File: config.mk
export PLATFORM = asap7
export DESIGN_NAME = conv_output_buffer_flat
export DESIGN_NICKNAME = d
export VERILOG_FILES = /design/src/rtl/conv_pkg.sv /design/src/rtl/conv_output_buffer_if.sv /design/src/rtl/conv_fifo_mem.sv /design/src/rtl/conv_output_buffer.sv /design/src/flat_wrapper.sv
export SDC_FILE = /design/constraint.sdc
export NUM_CORES = 1
export LEC_CHECK = 0
export BUFFER_PORTS_ARGS = -buffer_cell BUFx2_ASAP7_75t_R
export CAP_MARGIN = 15
export CORE_ASPECT_RATIO = 0.8
export CORE_MARGIN = 0.5
export CORE_UTILIZATION = 60
export CORNER = WC
export CTS_CLUSTER_SIZE = 10
export DETAILED_ROUTE_END_ITERATION = 8
export GPL_TIMING_DRIVEN = 0
export PLACE_DENSITY = 0.79
export SLEW_MARGIN = 20
export SYNTH_ARGS = -nofsm -noshare
export SYNTH_HDL_FRONTEND = slang
export SYNTH_SLANG_ARGS = --single-unit
File: constraint.sdc
# times in ps, capacitances in fF
create_clock -name clk -period 1330 [get_ports clk]
set_input_delay 133 -clock clk [delete_from_list [all_inputs] [get_ports clk]]
set_output_delay 133 -clock clk [all_outputs]
set_load 1 [all_outputs]
File: src/rtl/conv_pkg.sv
// conv_pkg: shared FP32 constants and the tagged result entry of the conv output path
package conv_pkg;
  localparam int FP_W = 32;
  localparam int FP_SIGN = 31;
  localparam logic [FP_W-1:0] FP_POS_ZERO = 32'h0000_0000;
  localparam int ENTRY_COORD_W = 8;
  typedef struct packed {
    logic last;
    logic [ENTRY_COORD_W-1:0] row;
    logic [ENTRY_COORD_W-1:0] col;
    logic [FP_W-1:0] data;
  } conv_entry_t;
endpackage

File: src/rtl/conv_output_buffer_if.sv
// conv_output_buffer_if: tagged-result stream from the output buffer to the memory writer
interface conv_output_buffer_if #(
  parameter int DATA_W = 32,
  parameter int COORD_W = 8
);
  logic out_valid;
  logic out_ready;
  logic [DATA_W-1:0] out_data;
  logic [COORD_W-1:0] out_row;
  logic [COORD_W-1:0] out_col;
  logic out_last;
  modport master (output out_valid, out_data, out_row, out_col, out_last, input out_ready);
  modport slave (input out_valid, out_data, out_row, out_col, out_last, output out_ready);
endinterface

File: src/rtl/conv_fifo_mem.sv
// conv_fifo_mem: entry storage with one write port and an asynchronous read port
module conv_fifo_mem
  import conv_pkg::*;
#(
  parameter int DEPTH = 16,
  parameter int AW = $clog2(DEPTH)
) (
  input logic clk,
  input logic rst,
  input logic we,
  input logic [AW-1:0] waddr,
  input logic [AW-1:0] raddr,
  input conv_entry_t wdata,
  output conv_entry_t rdata
);
  conv_entry_t mem [DEPTH];
  // entries are cleared on reset so the head reads as zero until the first push
  always_ff @(posedge clk or negedge rst)
    if (!rst) mem <= '{default: '0};
    else if (we) mem[waddr] <= wdata;
  assign rdata = mem[raddr];
endmodule

File: src/rtl/conv_output_buffer.sv
// conv_output_buffer: ReLU, (row,col,last) tagging and FWFT buffering of accumulator results
module conv_output_buffer
  import conv_pkg::*;
#(
  parameter int DEPTH = 16,
  parameter int DATA_W = FP_W,
  parameter int COORD_W = ENTRY_COORD_W
) (
  input logic clk,
  input logic rst,
  input logic [DATA_W-1:0] in_data,
  input logic in_valid,
  input logic frame_start,
  input logic [COORD_W-1:0] out_width,
  input logic [COORD_W-1:0] out_height,
  input logic relu_en,
  output logic [$clog2(DEPTH):0] count,
  output logic overflow,
  conv_output_buffer_if.master wr
);
  localparam int AW = $clog2(DEPTH);
  localparam int CW = AW + 1;
  logic [AW-1:0] wr_ptr, rd_ptr;
  logic [COORD_W-1:0] row, col, row_tag, col_tag, row_nxt, col_nxt, w_last, h_last;
  logic full, pop, drop, push, last;
  conv_entry_t wr_entry, rd_entry;
  assign full = count == CW'(DEPTH);
  assign pop = wr.out_valid && wr.out_ready;
  assign drop = in_valid && full && !pop;
  assign push = in_valid && !drop;
  // tag the incoming result and step the raster position, whether the result is kept or dropped
  always_comb begin
    w_last = out_width == '0 ? '0 : out_width - 1'b1;
    h_last = out_height == '0 ? '0 : out_height - 1'b1;
    row_tag = frame_start ? '0 : row;
    col_tag = frame_start ? '0 : col;
    last = row_tag == h_last && col_tag == w_last;
    col_nxt = !in_valid ? col_tag : col_tag == w_last ? '0 : col_tag + 1'b1;
    row_nxt = !in_valid ? row_tag : last ? '0 : col_tag == w_last ? row_tag + 1'b1 : row_tag;
    wr_entry = '{last: last, row: row_tag, col: col_tag,
                 data: relu_en && in_data[FP_SIGN] ? FP_POS_ZERO : in_data};
  end
  // pointers, occupancy, raster position and the sticky loss flag
  always_ff @(posedge clk or negedge rst)
    if (!rst) begin
      wr_ptr <= '0;
      rd_ptr <= '0;
      count <= '0;
      row <= '0;
      col <= '0;
      overflow <= 1'b0;
    end else begin
      wr_ptr <= wr_ptr + AW'(push);
      rd_ptr <= rd_ptr + AW'(pop);
      count <= count + CW'(push) - CW'(pop);
      row <= row_nxt;
      col <= col_nxt;
      overflow <= drop || (overflow && !frame_start);
    end
  conv_fifo_mem #(.DEPTH(DEPTH)) u_mem (
    .clk(clk),
    .rst(rst),
    .we(push),
    .waddr(wr_ptr),
    .raddr(rd_ptr),
    .wdata(wr_entry),
    .rdata(rd_entry)
  );
  assign wr.out_valid = count != '0;
  assign wr.out_data = rd_entry.data;
  assign wr.out_row = rd_entry.row;
  assign wr.out_col = rd_entry.col;
  assign wr.out_last = rd_entry.last;
endmodule

File: src/flat_wrapper.sv
// flat-port wrapper written by rule: the top's interface ports become plain ports
module conv_output_buffer_flat import conv_pkg::*;
#(
  parameter int DEPTH = 16,
  parameter int DATA_W = FP_W,
  parameter int COORD_W = ENTRY_COORD_W
)
  (clk, rst, in_data, in_valid, frame_start, out_width, out_height, relu_en, count, overflow, wr_out_valid, wr_out_data, wr_out_row, wr_out_col, wr_out_last, wr_out_ready);
  conv_output_buffer_if #(.DATA_W(DATA_W), .COORD_W(COORD_W)) wr_i ();
  input logic clk;
  input logic rst;
  input logic [DATA_W-1:0] in_data;
  input logic in_valid;
  input logic frame_start;
  input logic [COORD_W-1:0] out_width;
  input logic [COORD_W-1:0] out_height;
  input logic relu_en;
  output logic [$clog2(DEPTH):0] count;
  output logic overflow;
  output wire logic [$bits(wr_i.out_valid)-1:0] wr_out_valid;
  output wire logic [$bits(wr_i.out_data)-1:0] wr_out_data;
  output wire logic [$bits(wr_i.out_row)-1:0] wr_out_row;
  output wire logic [$bits(wr_i.out_col)-1:0] wr_out_col;
  output wire logic [$bits(wr_i.out_last)-1:0] wr_out_last;
  input wire logic [$bits(wr_i.out_ready)-1:0] wr_out_ready;
  assign wr_out_valid = wr_i.out_valid;
  assign wr_out_data = wr_i.out_data;
  assign wr_out_row = wr_i.out_row;
  assign wr_out_col = wr_i.out_col;
  assign wr_out_last = wr_i.out_last;
  assign wr_i.out_ready = wr_out_ready;
  conv_output_buffer #(.DEPTH(DEPTH), .DATA_W(DATA_W), .COORD_W(COORD_W)) u_core (.clk(clk), .rst(rst), .in_data(in_data), .in_valid(in_valid), .frame_start(frame_start), .out_width(out_width), .out_height(out_height), .relu_en(relu_en), .count(count), .overflow(overflow), .wr(wr_i));
endmodule
==> metrics.txt, run 1 <==
asr flop ratio synth 100%; CTS tree built; Yosys warning count 1; Port Buffers 105; nature of the critical path endpoint output pin; total length of routed wires 17.9 mm; post-detailed-route via-to-cell ratio 8.33; actual transition at the worst max-transition pin 205 ps; total of max-cap violations 0; Critical Setup Path Class flip-flop to output pin; Clk Latency, worst-skew pair 159 ps; clock sink count 814; number of buffers inserted by post-CTS setup repair 0; Power Density 4720 nW/um^2; routability congestion estimate 0.624; buffering stage count on the worst path with inverters included 5; fin cells 5,853; number of iterations in the first detailed-routing pass 7; die boundary width 37.3 um; Hold-fix buffers, CTS 1; setup-violating endpoint count in the final report 0; vias in the first global route 41,100; Antenna Violating Nets Remaining 0; flop and latch count out of synthesis 814; share of final-layout standard cells stronger than drive strength 1 21.4%; Vert. Die Dim 30.0 um; synth unique cells 38; Core Util, Final 68.7%; switch share 36.4%; area added between synthesis and finish 13.8%; CTS buffer count 91; deepest level of the CTS H-tree 3; startpoint type of the worst setup path flip-flop; number of rows created at floorplan 107; worst supply voltage drop on vdd 2090 uV; most instantiated library cell after synthesis AO21x1_ASAP7_75t_R; RSZ-0062 raised after global routing no; library cell contributing the largest single delay on the critical path BUFx2_ASAP7_75t_R; largest cells by area after synthesis DFFASRHQNx1_ASAP7_75t_R (49%), AO21x1_ASAP7_75t_R (13%), NOR2x1_ASAP7_75t_R (11%), OA211x2_ASAP7_75t_R (6.4%), NAND2x1_ASAP7_75t_R (4.9%); time the worst path needs with I/O delays and setup 920 ps; mapped cell area 631 um^2; path category of the worst min-delay check primary input to async pin; Worst EP arrival 787 ps; antenna diode count 0; number of gates resized after CTS 0; area of the core region 1050 um^2; number of DRC violations after detailed-routing iteration 0 1,532; P_sw 1.23 mW; Clock Skew 16.4 ps; Fin. Hold Viols 0; maximum number of pins on one net before global-route repair 62; total global routing track utilization 19.0%; top cell family by delay on the critical path buffers and inverters; Tcrit/Tclk final 69.1%; Max Fclk 1090 MHz; Initial Util 60.4%; share of total power in the clock network 17.3%; cell type with the highest occurrence count on the critical path BUFx2_ASAP7_75t_R; Detail Placement HPWL 12.6 mm; Post-Place Cells 5,753; register share of total power 35.2%; Internal Power 2.15 mW; Rel. slew slack 36.0%; maximum clock path buffer count 3; flip-flop cell with the highest count after synthesis DFFASRHQNx1_ASAP7_75t_R; Clk Tree Root Cell BUFx8_ASAP7_75t_R; synthesized area per cell 0.139 um^2; global-route wire length before repair 25.6 mm; summed negative setup slack over all endpoints 0 ps; routed via count 48,700; Gate power share 47.5%; synthesized instance count 4,552; most used standard cells in the synthesized netlist AO21x1_ASAP7_75t_R (942), DFFASRHQNx1_ASAP7_75t_R (814), NOR2x1_ASAP7_75t_R (812); status finished, final reports clean; Final nets 5,634; DRC errors left 0; overall overflow remaining after global route 0; crit-path max FO 10; Yosys top cell area share 48.9%; leading area contributor after synthesis DFFASRHQNx1_ASAP7_75t_R; clock-pin slew of the registers on the worst-case setup and hold paths 16 ps; die area 1120 um^2; share of the yosys chip area belonging to registers 48.9%; ordered cell list for the critical path BUFx2 > INVx1 > BUFx2 > BUFx2 > OAI21x1 > AO21x1 > AO21x1 > AO21x1 > BUFx2; Max Transition Viols Final 0; static power due to leakage 6490 nW; largest stage delay on the critical path 106 ps; average detailed-routed wire length per instance 3.06 um; count of boundary I/O pins 110; required time of the critical path 1197 ps
per-stage QoR:
stage                     power [mW]  hold slack [ps]  setup WS [ps]  cell area, um^2
after floorplan                 2.44              105            679              667
after global placement          2.76              111          -1522              682
after detailed placement        2.77              111            594              689
after CTS                       3.35             6.41            423              718
after global routing            3.47             2.72            395              718
final                           3.39             5.34            410              718
cells in the final DEF (no fill, tap or decap), types with 4 or more instances in the layout:
master	netlist	routed
AND2x2_ASAP7_75t_R	61	61
AND3x1_ASAP7_75t_R	60	60
AO21x1_ASAP7_75t_R	942	942
BUFx16f_ASAP7_75t_R	0	85
BUFx2_ASAP7_75t_R	395	500
BUFx24_ASAP7_75t_R	0	13
BUFx8_ASAP7_75t_R	0	10
DFFASRHQNx1_ASAP7_75t_R	814	814
INVx1_ASAP7_75t_R	372	372
INVx8_ASAP7_75t_R	0	5
NAND2x1_ASAP7_75t_R	353	353
NAND3x1_ASAP7_75t_R	4	4
NOR2x1_ASAP7_75t_R	812	812
NOR3x1_ASAP7_75t_R	9	9
OA211x2_ASAP7_75t_R	345	345
OA21x2_ASAP7_75t_R	73	73
OAI21x1_ASAP7_75t_R	59	59
OR2x2_ASAP7_75t_R	64	64
OR3x1_ASAP7_75t_R	113	113
OR4x1_ASAP7_75t_R	13	13
OR5x1_ASAP7_75t_R	5	5
TIEHIx1_ASAP7_75t_R	1	814
XNOR2x2_ASAP7_75t_R	19	19
XOR2x2_ASAP7_75t_R	6	6
worst paths after layout:
| path | slack, ps | to | cells after the start | from |
|---|---|---|---|---|
| max in group asynchronous | 881 | u_core.u_mem.mem[169]$_DFFE_PN0P_ | 7 | rst |
| worst max register to register | 618 | u_core.u_mem.mem[632]$_DFFE_PN0P_ | 10 | u_core.count[2]$_DFF_PN0_ |
| worst min register to register | 113 | u_core.u_mem.mem[101]$_DFFE_PN0P_ | 2 | u_core.u_mem.mem[101]$_DFFE_PN0P_ |
| min in group clk | 42 | u_core.count[0]$_DFF_PN0_ | 3 | wr_out_ready |
| worst min-delay path | 5 | u_core.row[1]$_DFF_PN0_ | 2 | rst |
| worst max-delay path | 410 | wr_out_col[7] | 9 | u_core.rd_ptr[1]$_DFF_PN0_ |
cells by family (layout without fill, tap and decap cells):
family | after synthesis | in the layout | share of synthesized area, %
other | 1 | 814 | 0.00693
AO/OA/AOI/OAI | 1438 | 1438 | 22.1
XOR/XNOR | 25 | 25 | 0.635
adder cells (fa/ha/maj) | 1 | 1 | 0.0323
flip-flops | 814 | 814 | 48.9
buffers and inverters | 772 | 992 | 7.23
AND/OR/NAND/NOR | 1501 | 1501 | 21.1
flip-flops by register name, indices dropped and copies added, names as in the netlist:
signal            flops
u_core.col            8
u_core.count          5
u_core.overflow       1
u_core.rd_ptr         4
u_core.row            8
u_core.u_mem.mem    784
u_core.wr_ptr         4
layer usage:
| layer | GRT usage [%] | wire [um] | vias up | share of wire, % |
|---|---|---|---|---|
| M7 | 0 | 0 | - | 0 |
| M6 | 0 | 21 | 0 | 0.12 |
| M5 | 2.90 | 420 | 30 | 2.3 |
| M4 | 8.53 | 3900 | 487 | 22 |
| M3 | 36.2 | 8200 | 5514 | 46 |
| M2 | 46.5 | 5350 | 26500 | 30 |
| M1 | - | - | 16200 | - |
power groups by stage:
stage	Combinational (mW)	Sequential, mW	Clock, mW
2_1_floorplan	1.27	1.17	0
3_3_place_gp	1.55	1.21	0
3_5_place_dp	1.57	1.19	0
4_1_cts	1.58	1.19	0.583
5_1_grt	1.66	1.21	0.604
6_report	1.61	1.19	0.587
final cells by class:
cell class	count	area (um^2)
inverters	372	16.3
well taps	268	7.81
clock buffers	92	28.2
multi-input cells	2965	277
clock inverters	7	1.21
flip-flops and latches	814	309
tie cells	814	35.6
fillers	5472	327
repair buffers	121	14.2
plain buffers	400	29.3
worst register-to-register path, stage delays in order (launching register included):
cell and delay [ps]:
DFFASRHQNx1_ASAP7_75t_R 122, AND4x1_ASAP7_75t_R 55, AO21x1_ASAP7_75t_R 63, INVx1_ASAP7_75t_R 45, AND3x1_ASAP7_75t_R 42, BUFx2_ASAP7_75t_R 42, AND3x1_ASAP7_75t_R 41, BUFx2_ASAP7_75t_R 45
BUFx2_ASAP7_75t_R 73, BUFx2_ASAP7_75t_R 90, AO21x1_ASAP7_75t_R 52
Power figures use the tool's default switching activity.
==> inputs of run 2 (changes only) <==
- ABC_AREA: default -> 1
- clock period: 1330 -> 890 ps (I/O delays scaled with it)
==> run 2 against run 1 <==
- setup slack worse by 410 ps
- largest power group unchanged
- utilization increased by 0.16 points
- register-to-register slack got worse by 450 ps
- critical endpoint is now wr_out_row[7]
==> metrics.txt, run 2 <==
status finished, final reports clean; largest cells by area after synthesis DFFASRHQNx1_ASAP7_75t_R (50%), AO21x1_ASAP7_75t_R (18%), NOR2x1_ASAP7_75t_R (12%), AOI21x1_ASAP7_75t_R (5.3%), BUFx2_ASAP7_75t_R (5.0%); number of rows created at floorplan 106; CTS buffer count 91; register ranked first by flip-flop count u_core.u_mem.mem; Initial Util 60.3%; routed via count 48,600; registers with the highest flip-flop counts u_core.u_mem.mem (784), u_core.col (8), u_core.row (8); actual transition at the worst max-transition pin 171 ps; buffering stage count on the worst path with inverters included 6; Max Fclk 1130 MHz; adder-cell area share of the yosys netlist 0.0330%; Clock Skew 17.7 ps; total of max-cap violations 0; library cell contributing the largest single delay on the critical path DFFASRHQNx1_ASAP7_75t_R; xor and xnor fraction of the mapped netlist area 0.882%; synth unique cells 31; most common cell after layout, fill and taps aside AO21x1_ASAP7_75t_R; nature of the critical path endpoint output pin; Clk Latency, worst-skew pair 160 ps; worst supply voltage drop on vdd 3340 uV; global-route wire length before repair 27.2 mm; clock-pin slew of the registers on the worst-case setup and hold paths 17 ps; multi-input combinational cell area 275 um^2; DRC errors left 0; summed negative setup slack over all endpoints 0 ps; post-detailed-route via-to-cell ratio 8.76; Critical Setup Path Class flip-flop to output pin; asr flop ratio synth 100%; Yosys warning count 1; total length of routed wires 19.4 mm; Tcrit/Tclk final 99.4%; crit-path max FO 10; share of final-layout standard cells stronger than drive strength 1 14.8%; Final nets 5,334; RSZ-0062 raised after global routing no; WL M3 8.66 mm; FF/Latch Area 309 um^2; antenna diode count 0; cell type with the highest occurrence count on the critical path BUFx2_ASAP7_75t_R; routability congestion estimate 0.634; CTS tree built; length in cells of the worst reg-to-reg path 9; cell depth of the worst setup path 9; wire length on M2 5.20 mm; total global routing track utilization 21.0%; maximum clock path buffer count 3; deepest level of the CTS H-tree 3; Rel. slew slack 46.4%; number of DRC violations after detailed-routing iteration 0 1,571; flip-flop cell with the highest count after synthesis DFFASRHQNx1_ASAP7_75t_R; synthesized instance count 4,247; area of the core region 1020 um^2; die area 1100 um^2; Power Density 7190 nW/um^2; Clk Tree Root Cell BUFx8_ASAP7_75t_R; flop and latch count out of synthesis 814; maximum number of pins on one net before global-route repair 61; number of buffers inserted by post-CTS setup repair 0; time the worst path needs with I/O delays and setup 885 ps; synthesized area per cell 0.146 um^2; most instantiated library cell after synthesis AO21x1_ASAP7_75t_R; simple logic cell fraction of the synthesized area 17.7%; filler instances 5,432; largest stage delay on the critical path 128 ps; share of the yosys chip area belonging to registers 49.9%; Max Transition Viols Final 0; Yosys top cell area share 49.9%; total placed instance area 676 um^2; Fin. Hold Viols 0; area fraction in compound gates after synthesis 25.8%; Detail Placement HPWL 13.0 mm; length of routed M4 wiring 4.83 mm; Port Buffers 107; commonest cells after routing, fill and taps aside AO21x1_ASAP7_75t_R (1,304), NOR2x1_ASAP7_75t_R (879), DFFASRHQNx1_ASAP7_75t_R (814), TIEHIx1_ASAP7_75t_R (814), BUFx2_ASAP7_75t_R (521); most used standard cells in the synthesized netlist AO21x1_ASAP7_75t_R (1,304), NOR2x1_ASAP7_75t_R (879), DFFASRHQNx1_ASAP7_75t_R (814); top cell family by delay on the critical path buffers and inverters; average detailed-routed wire length per instance 3.50 um; path category of the worst min-delay check primary input to flip-flop; mapped cell area 618 um^2; startpoint type of the worst setup path flip-flop; setup-violating endpoint count in the final report 0; Core Util, Final 68.9%; final standard cell area without fillers 706 um^2; number of stages on the worst hold path 4; ordered cell list for the critical path INVx2 > BUFx3 > BUFx2 > BUFx2 > AO21x1 > NAND3x1 > AO32x1 > BUFx2 > BUFx2; clock sink count 814; Vert. Die Dim 29.7 um; count of boundary I/O pins 110; area added between synthesis and finish 14.1%; vias in the first global route 41,500; leading area contributor after synthesis DFFASRHQNx1_ASAP7_75t_R; overall overflow remaining after global route 0; largest family of logic cells by synthesized area compound AO/OA/AOI/OAI gates; required time of the critical path 801 ps; die boundary width 36.9 um; Antenna Violating Nets Remaining 0; Worst EP arrival 796 ps; number of iterations in the first detailed-routing pass 5; Largest register FFs 784; static power due to leakage 6270 nW
run 2: cell count changes in the layout (fill, tap and decap cells not counted), sizes merged, moves of 52 or more:
cell / delta
AO21: +373
AOI21: +277
INV: -319
NAND2: -282
NOR2: +74
OA21: -52
OA211: -345
OR2: -64
run 2: final cells by class:
| class | instances | share of cell area, % |
|---|---|---|
| buffer | 436 | 4.59 |
| inverter | 57 | 0.368 |
| sequential | 814 | 43.7 |
| clock inverter | 2 | 0.0351 |
| tie | 814 | 5.05 |
| clock buffer | 95 | 4.13 |
| tap | 266 | 1.10 |
| timing repair buffer | 126 | 2.05 |
| multi-input combinational | 2939 | 38.9 |
run 2: through the flow:
stage	cells	hold WS, ps	worst slack [ps]	total power, mW
after floorplan	5060	60.8	336	3.59
after global placement	5433	110	-1915	4.11
after detailed placement	5448	109	135	4.12
after CTS	5549	0.656	2.70	5.00
after global routing	5549	0.400	6.79	5.18
final	5549	6.33	5.41	5.08
run 2: tightest hold or removal path: stages:
cell,delay (ps)
BUFx2_ASAP7_75t_R,19
BUFx2_ASAP7_75t_R,36
NAND2x1_ASAP7_75t_R,17
AND3x1_ASAP7_75t_R,23
run 2: what timing repair did:
item	CTS	global route
hold buffers	4	0
endpoints found under the hold margin	52	0
setup endpoints to repair	47	45
run 2: worst paths after layout:
kind	start	to	slack, ps
max	u_core.rd_ptr[0]$_DFF_PN0_	wr_out_row[7]	5
min reg2reg	u_core.col[5]$_DFF_PN0_	u_core.col[6]$_DFF_PN0_	105
min	in_valid	u_core.col[0]$_DFF_PN0_	6
max in group asynchronous	rst	u_core.u_mem.mem[147]$_DFFE_PN0P_	451
min in group asynchronous	rst	u_core.u_mem.mem[509]$_DFFE_PN0P_	10
max reg2reg	u_core.count[1]$_DFF_PN0_	u_core.u_mem.mem[130]$_DFFE_PN0P_	163
run 2: power by group:
group          switching [mW]  total [mW]  internal (mW)  leakage (nW)
clock network           0.336       0.881          0.544           643
logic                    1.26        2.43           1.17          3760
registers               0.328        1.77           1.44          1870
run 2: logic make-up (layout without fill, tap and decap cells):
family | after synthesis | after routing
xor+xnor | 34 | 34
simple gates | 1210 | 1210
buf+inv | 493 | 716
fa+ha+maj | 1 | 1
other cells | 1 | 814
compound gates | 1694 | 1694
flops | 814 | 814
run 2: per-layer routing:
layer / track usage (%) / share of wire [%] / vias to the layer above
M1: - / - / 15500
M2: 49.7 / 27 / 26000
M3: 38.6 / 45 / 6344
M4: 12.4 / 25 / 661
M5: 4.22 / 3.4 / 42
M6: 0.0640 / 0.22 / 2
M7: 0.0907 / 0.052 / -
==> inputs of run 3 (changes only) <==
--- a/config.mk
+++ b/config.mk
@@ -20,3 +20,5 @@
 export SYNTH_ARGS = -nofsm -noshare
 export SYNTH_HDL_FRONTEND = slang
+export SYNTH_HIERARCHICAL = 1
+export SYNTH_MINIMUM_KEEP_SIZE = 0
 export SYNTH_SLANG_ARGS = --single-unit
==> constraint.sdc (replaced) <==
# times in ps, capacitances in fF
create_clock -name clk -period 890 [get_ports clk]
set_input_delay 44.5 -clock clk [delete_from_list [all_inputs] [get_ports clk]]
set_output_delay 44.5 -clock clk [all_outputs]
set_load 1 [all_outputs]
==> run 3 against run 2 <==
- sequential power is essentially flat
- combinational power rose by 5%
- non-clock buffer count increased by 48
- total power grew 3.2%
- worst hold slack better by 6.1 ps
- highest routed layer unchanged
- cell count rose by 7.5%
- setup slack improved by 180 ps
- clock skew increased by 1.2 ps
- critical path depth is 2 higher
- register-to-register slack gained 27 ps
==> metrics.txt, run 3 <==
status finished, final reports clean; routability congestion estimate 0.639; largest family of logic cells by synthesized area compound AO/OA/AOI/OAI gates; Antenna Violating Nets Remaining 0; actual transition at the worst max-transition pin 187 ps; vias in the first global route 43,400; library cell contributing the largest single delay on the critical path DFFASRHQNx1_ASAP7_75t_R; Clk Latency, worst-skew pair 161 ps; maximum clock path buffer count 3; Initial Util 60.2%; final standard cell area without fillers 778 um^2; worst supply voltage drop on vdd 3550 uV; share of final-layout standard cells stronger than drive strength 1 20.6%; Yosys top cell area share 44.9%; count of boundary I/O pins 110; Clk Tree Root Cell BUFx8_ASAP7_75t_R; total length of routed wires 22.3 mm; Power Density 6730 nW/um^2; Tcrit/Tclk final 79.5%; WL M3 10.1 mm; Largest register FFs 784; largest stage delay on the critical path 112 ps; total placed instance area 746 um^2; clock sink count 814; flip-flop cell with the highest count after synthesis DFFASRHQNx1_ASAP7_75t_R; routed via count 52,300; buffering stage count on the worst path with inverters included 6; cell type with the highest occurrence count on the critical path AOI21x1_ASAP7_75t_R; overall overflow remaining after global route 0; Detail Placement HPWL 15.1 mm; ordered cell list for the critical path INVx1 > BUFx6f > INVx4 > BUFx12f > BUFx3 > AOI21x1 > AOI21x1 > AOI21x1 > NAND2x1 > NAND2x1 > BUFx2; total of max-cap violations 0; wire length on M2 6.14 mm; Port Buffers 107; synth unique cells 37; average detailed-routed wire length per instance 3.73 um; Final nets 5,736; Power, Total 5.24 mW; setup-violating endpoint count in the final report 0; time the worst path needs with I/O delays and setup 707 ps; register ranked first by flip-flop count u_core/u_mem/mem; clock-pin slew of the registers on the worst-case setup and hold paths 17 ps; post-placement worst setup slack 223 ps; DRC errors left 0; Worst EP arrival 663 ps; Clock Skew 18.9 ps; Critical Setup Path Class flip-flop to output pin; deepest level of the CTS H-tree 3; filler instances 5,924; RSZ-0062 raised after global routing no; mapped cell area 688 um^2; die area 1220 um^2; Vert. Die Dim 31.3 um; die boundary width 38.9 um; nature of the critical path endpoint output pin; Fin. Hold Viols 0; registers with the highest flip-flop counts u_core/u_mem/mem (784), u_core/col (8), u_core/row (8); area fraction in compound gates after synthesis 27.0%; Post-Place Cells 5,821; maximum number of pins on one net before global-route repair 59; post-detailed-route via-to-cell ratio 8.76; PnR worst setup slack 183 ps; number of DRC violations after detailed-routing iteration 0 1,303; synthesized area per cell 0.149 um^2; length of routed M4 wiring 5.25 mm; Yosys warning count 34; CTS buffer count 91; adder-cell area share of the yosys netlist 0.0297%; number of iterations in the first detailed-routing pass 4; number of rows created at floorplan 112; top cell family by delay on the critical path buffers and inverters; antenna diode count 0; synthesized instance count 4,605; Rel. slew slack 41.6%; simple logic cell fraction of the synthesized area 20.4%; asr flop ratio synth 100%; most instantiated library cell after synthesis NAND2x1_ASAP7_75t_R; area of the core region 1140 um^2; flop and latch count out of synthesis 814; fin cells 5,965; commonest cells after routing, fill and taps aside NAND2x1_ASAP7_75t_R (1,154), DFFASRHQNx1_ASAP7_75t_R (814), TIEHIx1_ASAP7_75t_R (814), OAI21x1_ASAP7_75t_R (760), AOI21x1_ASAP7_75t_R (531); static power due to leakage 7420 nW; startpoint type of the worst setup path flip-flop; most common cell after layout, fill and taps aside NAND2x1_ASAP7_75t_R; CTS tree built; most used standard cells in the synthesized netlist NAND2x1_ASAP7_75t_R (1,154), DFFASRHQNx1_ASAP7_75t_R (814), OAI21x1_ASAP7_75t_R (760); Max Fclk 1410 MHz; Max Transition Viols Final 0; required time of the critical path 846 ps; largest cells by area after synthesis DFFASRHQNx1_ASAP7_75t_R (45%), NAND2x1_ASAP7_75t_R (15%), OAI21x1_ASAP7_75t_R (13%), AOI21x1_ASAP7_75t_R (9.0%), OA21x2_ASAP7_75t_R (3.5%); leading area contributor after synthesis DFFASRHQNx1_ASAP7_75t_R; xor and xnor fraction of the mapped netlist area 0.910%; global-route wire length before repair 30.5 mm; total global routing track utilization 21.9%; crit-path max FO 10; area added between synthesis and finish 13.2%; share of the yosys chip area belonging to registers 44.9%; path category of the worst min-delay check primary input to flip-flop
[run 3: cell types whose count changed after synthesis, moves of 32 or more]
| cell | delta |
|---|---|
| AND2x2_ASAP7_75t_R | +103 |
| AO21x1_ASAP7_75t_R | -1191 |
| AO32x1_ASAP7_75t_R | -51 |
| AOI21x1_ASAP7_75t_R | +251 |
| BUFx2_ASAP7_75t_R | -232 |
| BUFx3_ASAP7_75t_R | +127 |
| BUFx6f_ASAP7_75t_R | +56 |
| INVx1_ASAP7_75t_R | +32 |
| NAND2x1_ASAP7_75t_R | +1093 |
| NOR2x1_ASAP7_75t_R | -682 |
| OA21x2_ASAP7_75t_R | +217 |
| OAI21x1_ASAP7_75t_R | +739 |
| OR3x1_ASAP7_75t_R | -130 |
[run 3: path summary, 6_finish.rpt]
check	end	start	cells past startpoint	slack [ps]
setup / recovery	wr_out_data[3]	u_core/rd_ptr[1]$_DFF_PN0_	11	183
hold / removal	u_core/u_mem/mem[462]$_DFFE_PN0P_	in_data[21]	5	12
setup reg to reg	u_core/u_mem/mem[237]$_DFFE_PN0P_	u_core/count[2]$_DFF_PN0_	9	190
hold reg to reg	u_core/u_mem/mem[152]$_DFFE_PN0P_	u_core/u_mem/mem[152]$_DFFE_PN0P_	1	80
max in group asynchronous	u_core/u_mem/mem[691]$_DFFE_PN0P_	rst	12	348
min in group asynchronous	u_core/u_mem/mem[429]$_DFFE_PN0P_	rst	6	15
[run 3: worst min-delay path: cells and delay by family]
kind	cells	cell delay (ps)
compound gates	1	14
simple gates	2	60
buf+inv	2	69
[run 3: power breakdown]
part	total (mW)	internal (mW)	switching, mW
Combinational	2.56	1.01	1.54
Clock	0.882	0.534	0.348
Sequential	1.80	1.44	0.357
[run 3: stage by stage]
| stage | hold WS, ps | util (%) | TNS, ps |
|---|---|---|---|
| finish | 12.4 | 68.1 | 0 |
| detailed placement | 64.5 | 65.3 | 0 |
| CTS | 0.671 | 68.1 | 0 |
| global route | 1.05 | 68.1 | 0 |
| floorplan | 16.3 | - | 0 |
| global placement | 80.3 | 64.7 | -1482170 |
[run 3: final cells by class]
type                            count  area [um^2]  area share [%]
Tap cell                          281         8.19            1.05
Clock inverter                      3        0.394          0.0506
Sequential cell                   814          309            39.6
Clock buffer                       93         28.5            3.66
Multi-Input combinational cell   3254          332            42.7
Buffer                            439         42.2            5.42
Tie cell                          814         35.6            4.57
Inverter                           96         4.43           0.569
Timing Repair Buffer              171         18.1            2.33
[run 3: kinds of logic (layout without fill, tap and decap cells)]
group | Yosys count | in the layout
flops | 814 | 814
xor+xnor | 39 | 39
compound gates | 1646 | 1646
other cells | 2 | 814
fa+ha+maj | 1 | 1
buf+inv | 535 | 802
simple gates | 1568 | 1568
[run 3: routing by layer]
| layer | track usage, % | share of wire (%) | vias up |
|---|---|---|---|
| M7 | 0.143 | 0.076 | - |
| M6 | 0.175 | 0.38 | 6 |
| M5 | 4.16 | 3.1 | 65 |
| M4 | 13.1 | 24 | 690 |
| M3 | 41.1 | 45 | 6187 |
| M2 | 50.2 | 28 | 29000 |
| M1 | - | - | 16300 |
[run 3: timing repair]
| action | 4_1_cts | 5_1_grt |
|---|---|---|
| setup buffers | 0 | 0 |
| hold endpoints to repair | 362 | 0 |
| hold buffers | 48 | 0 |
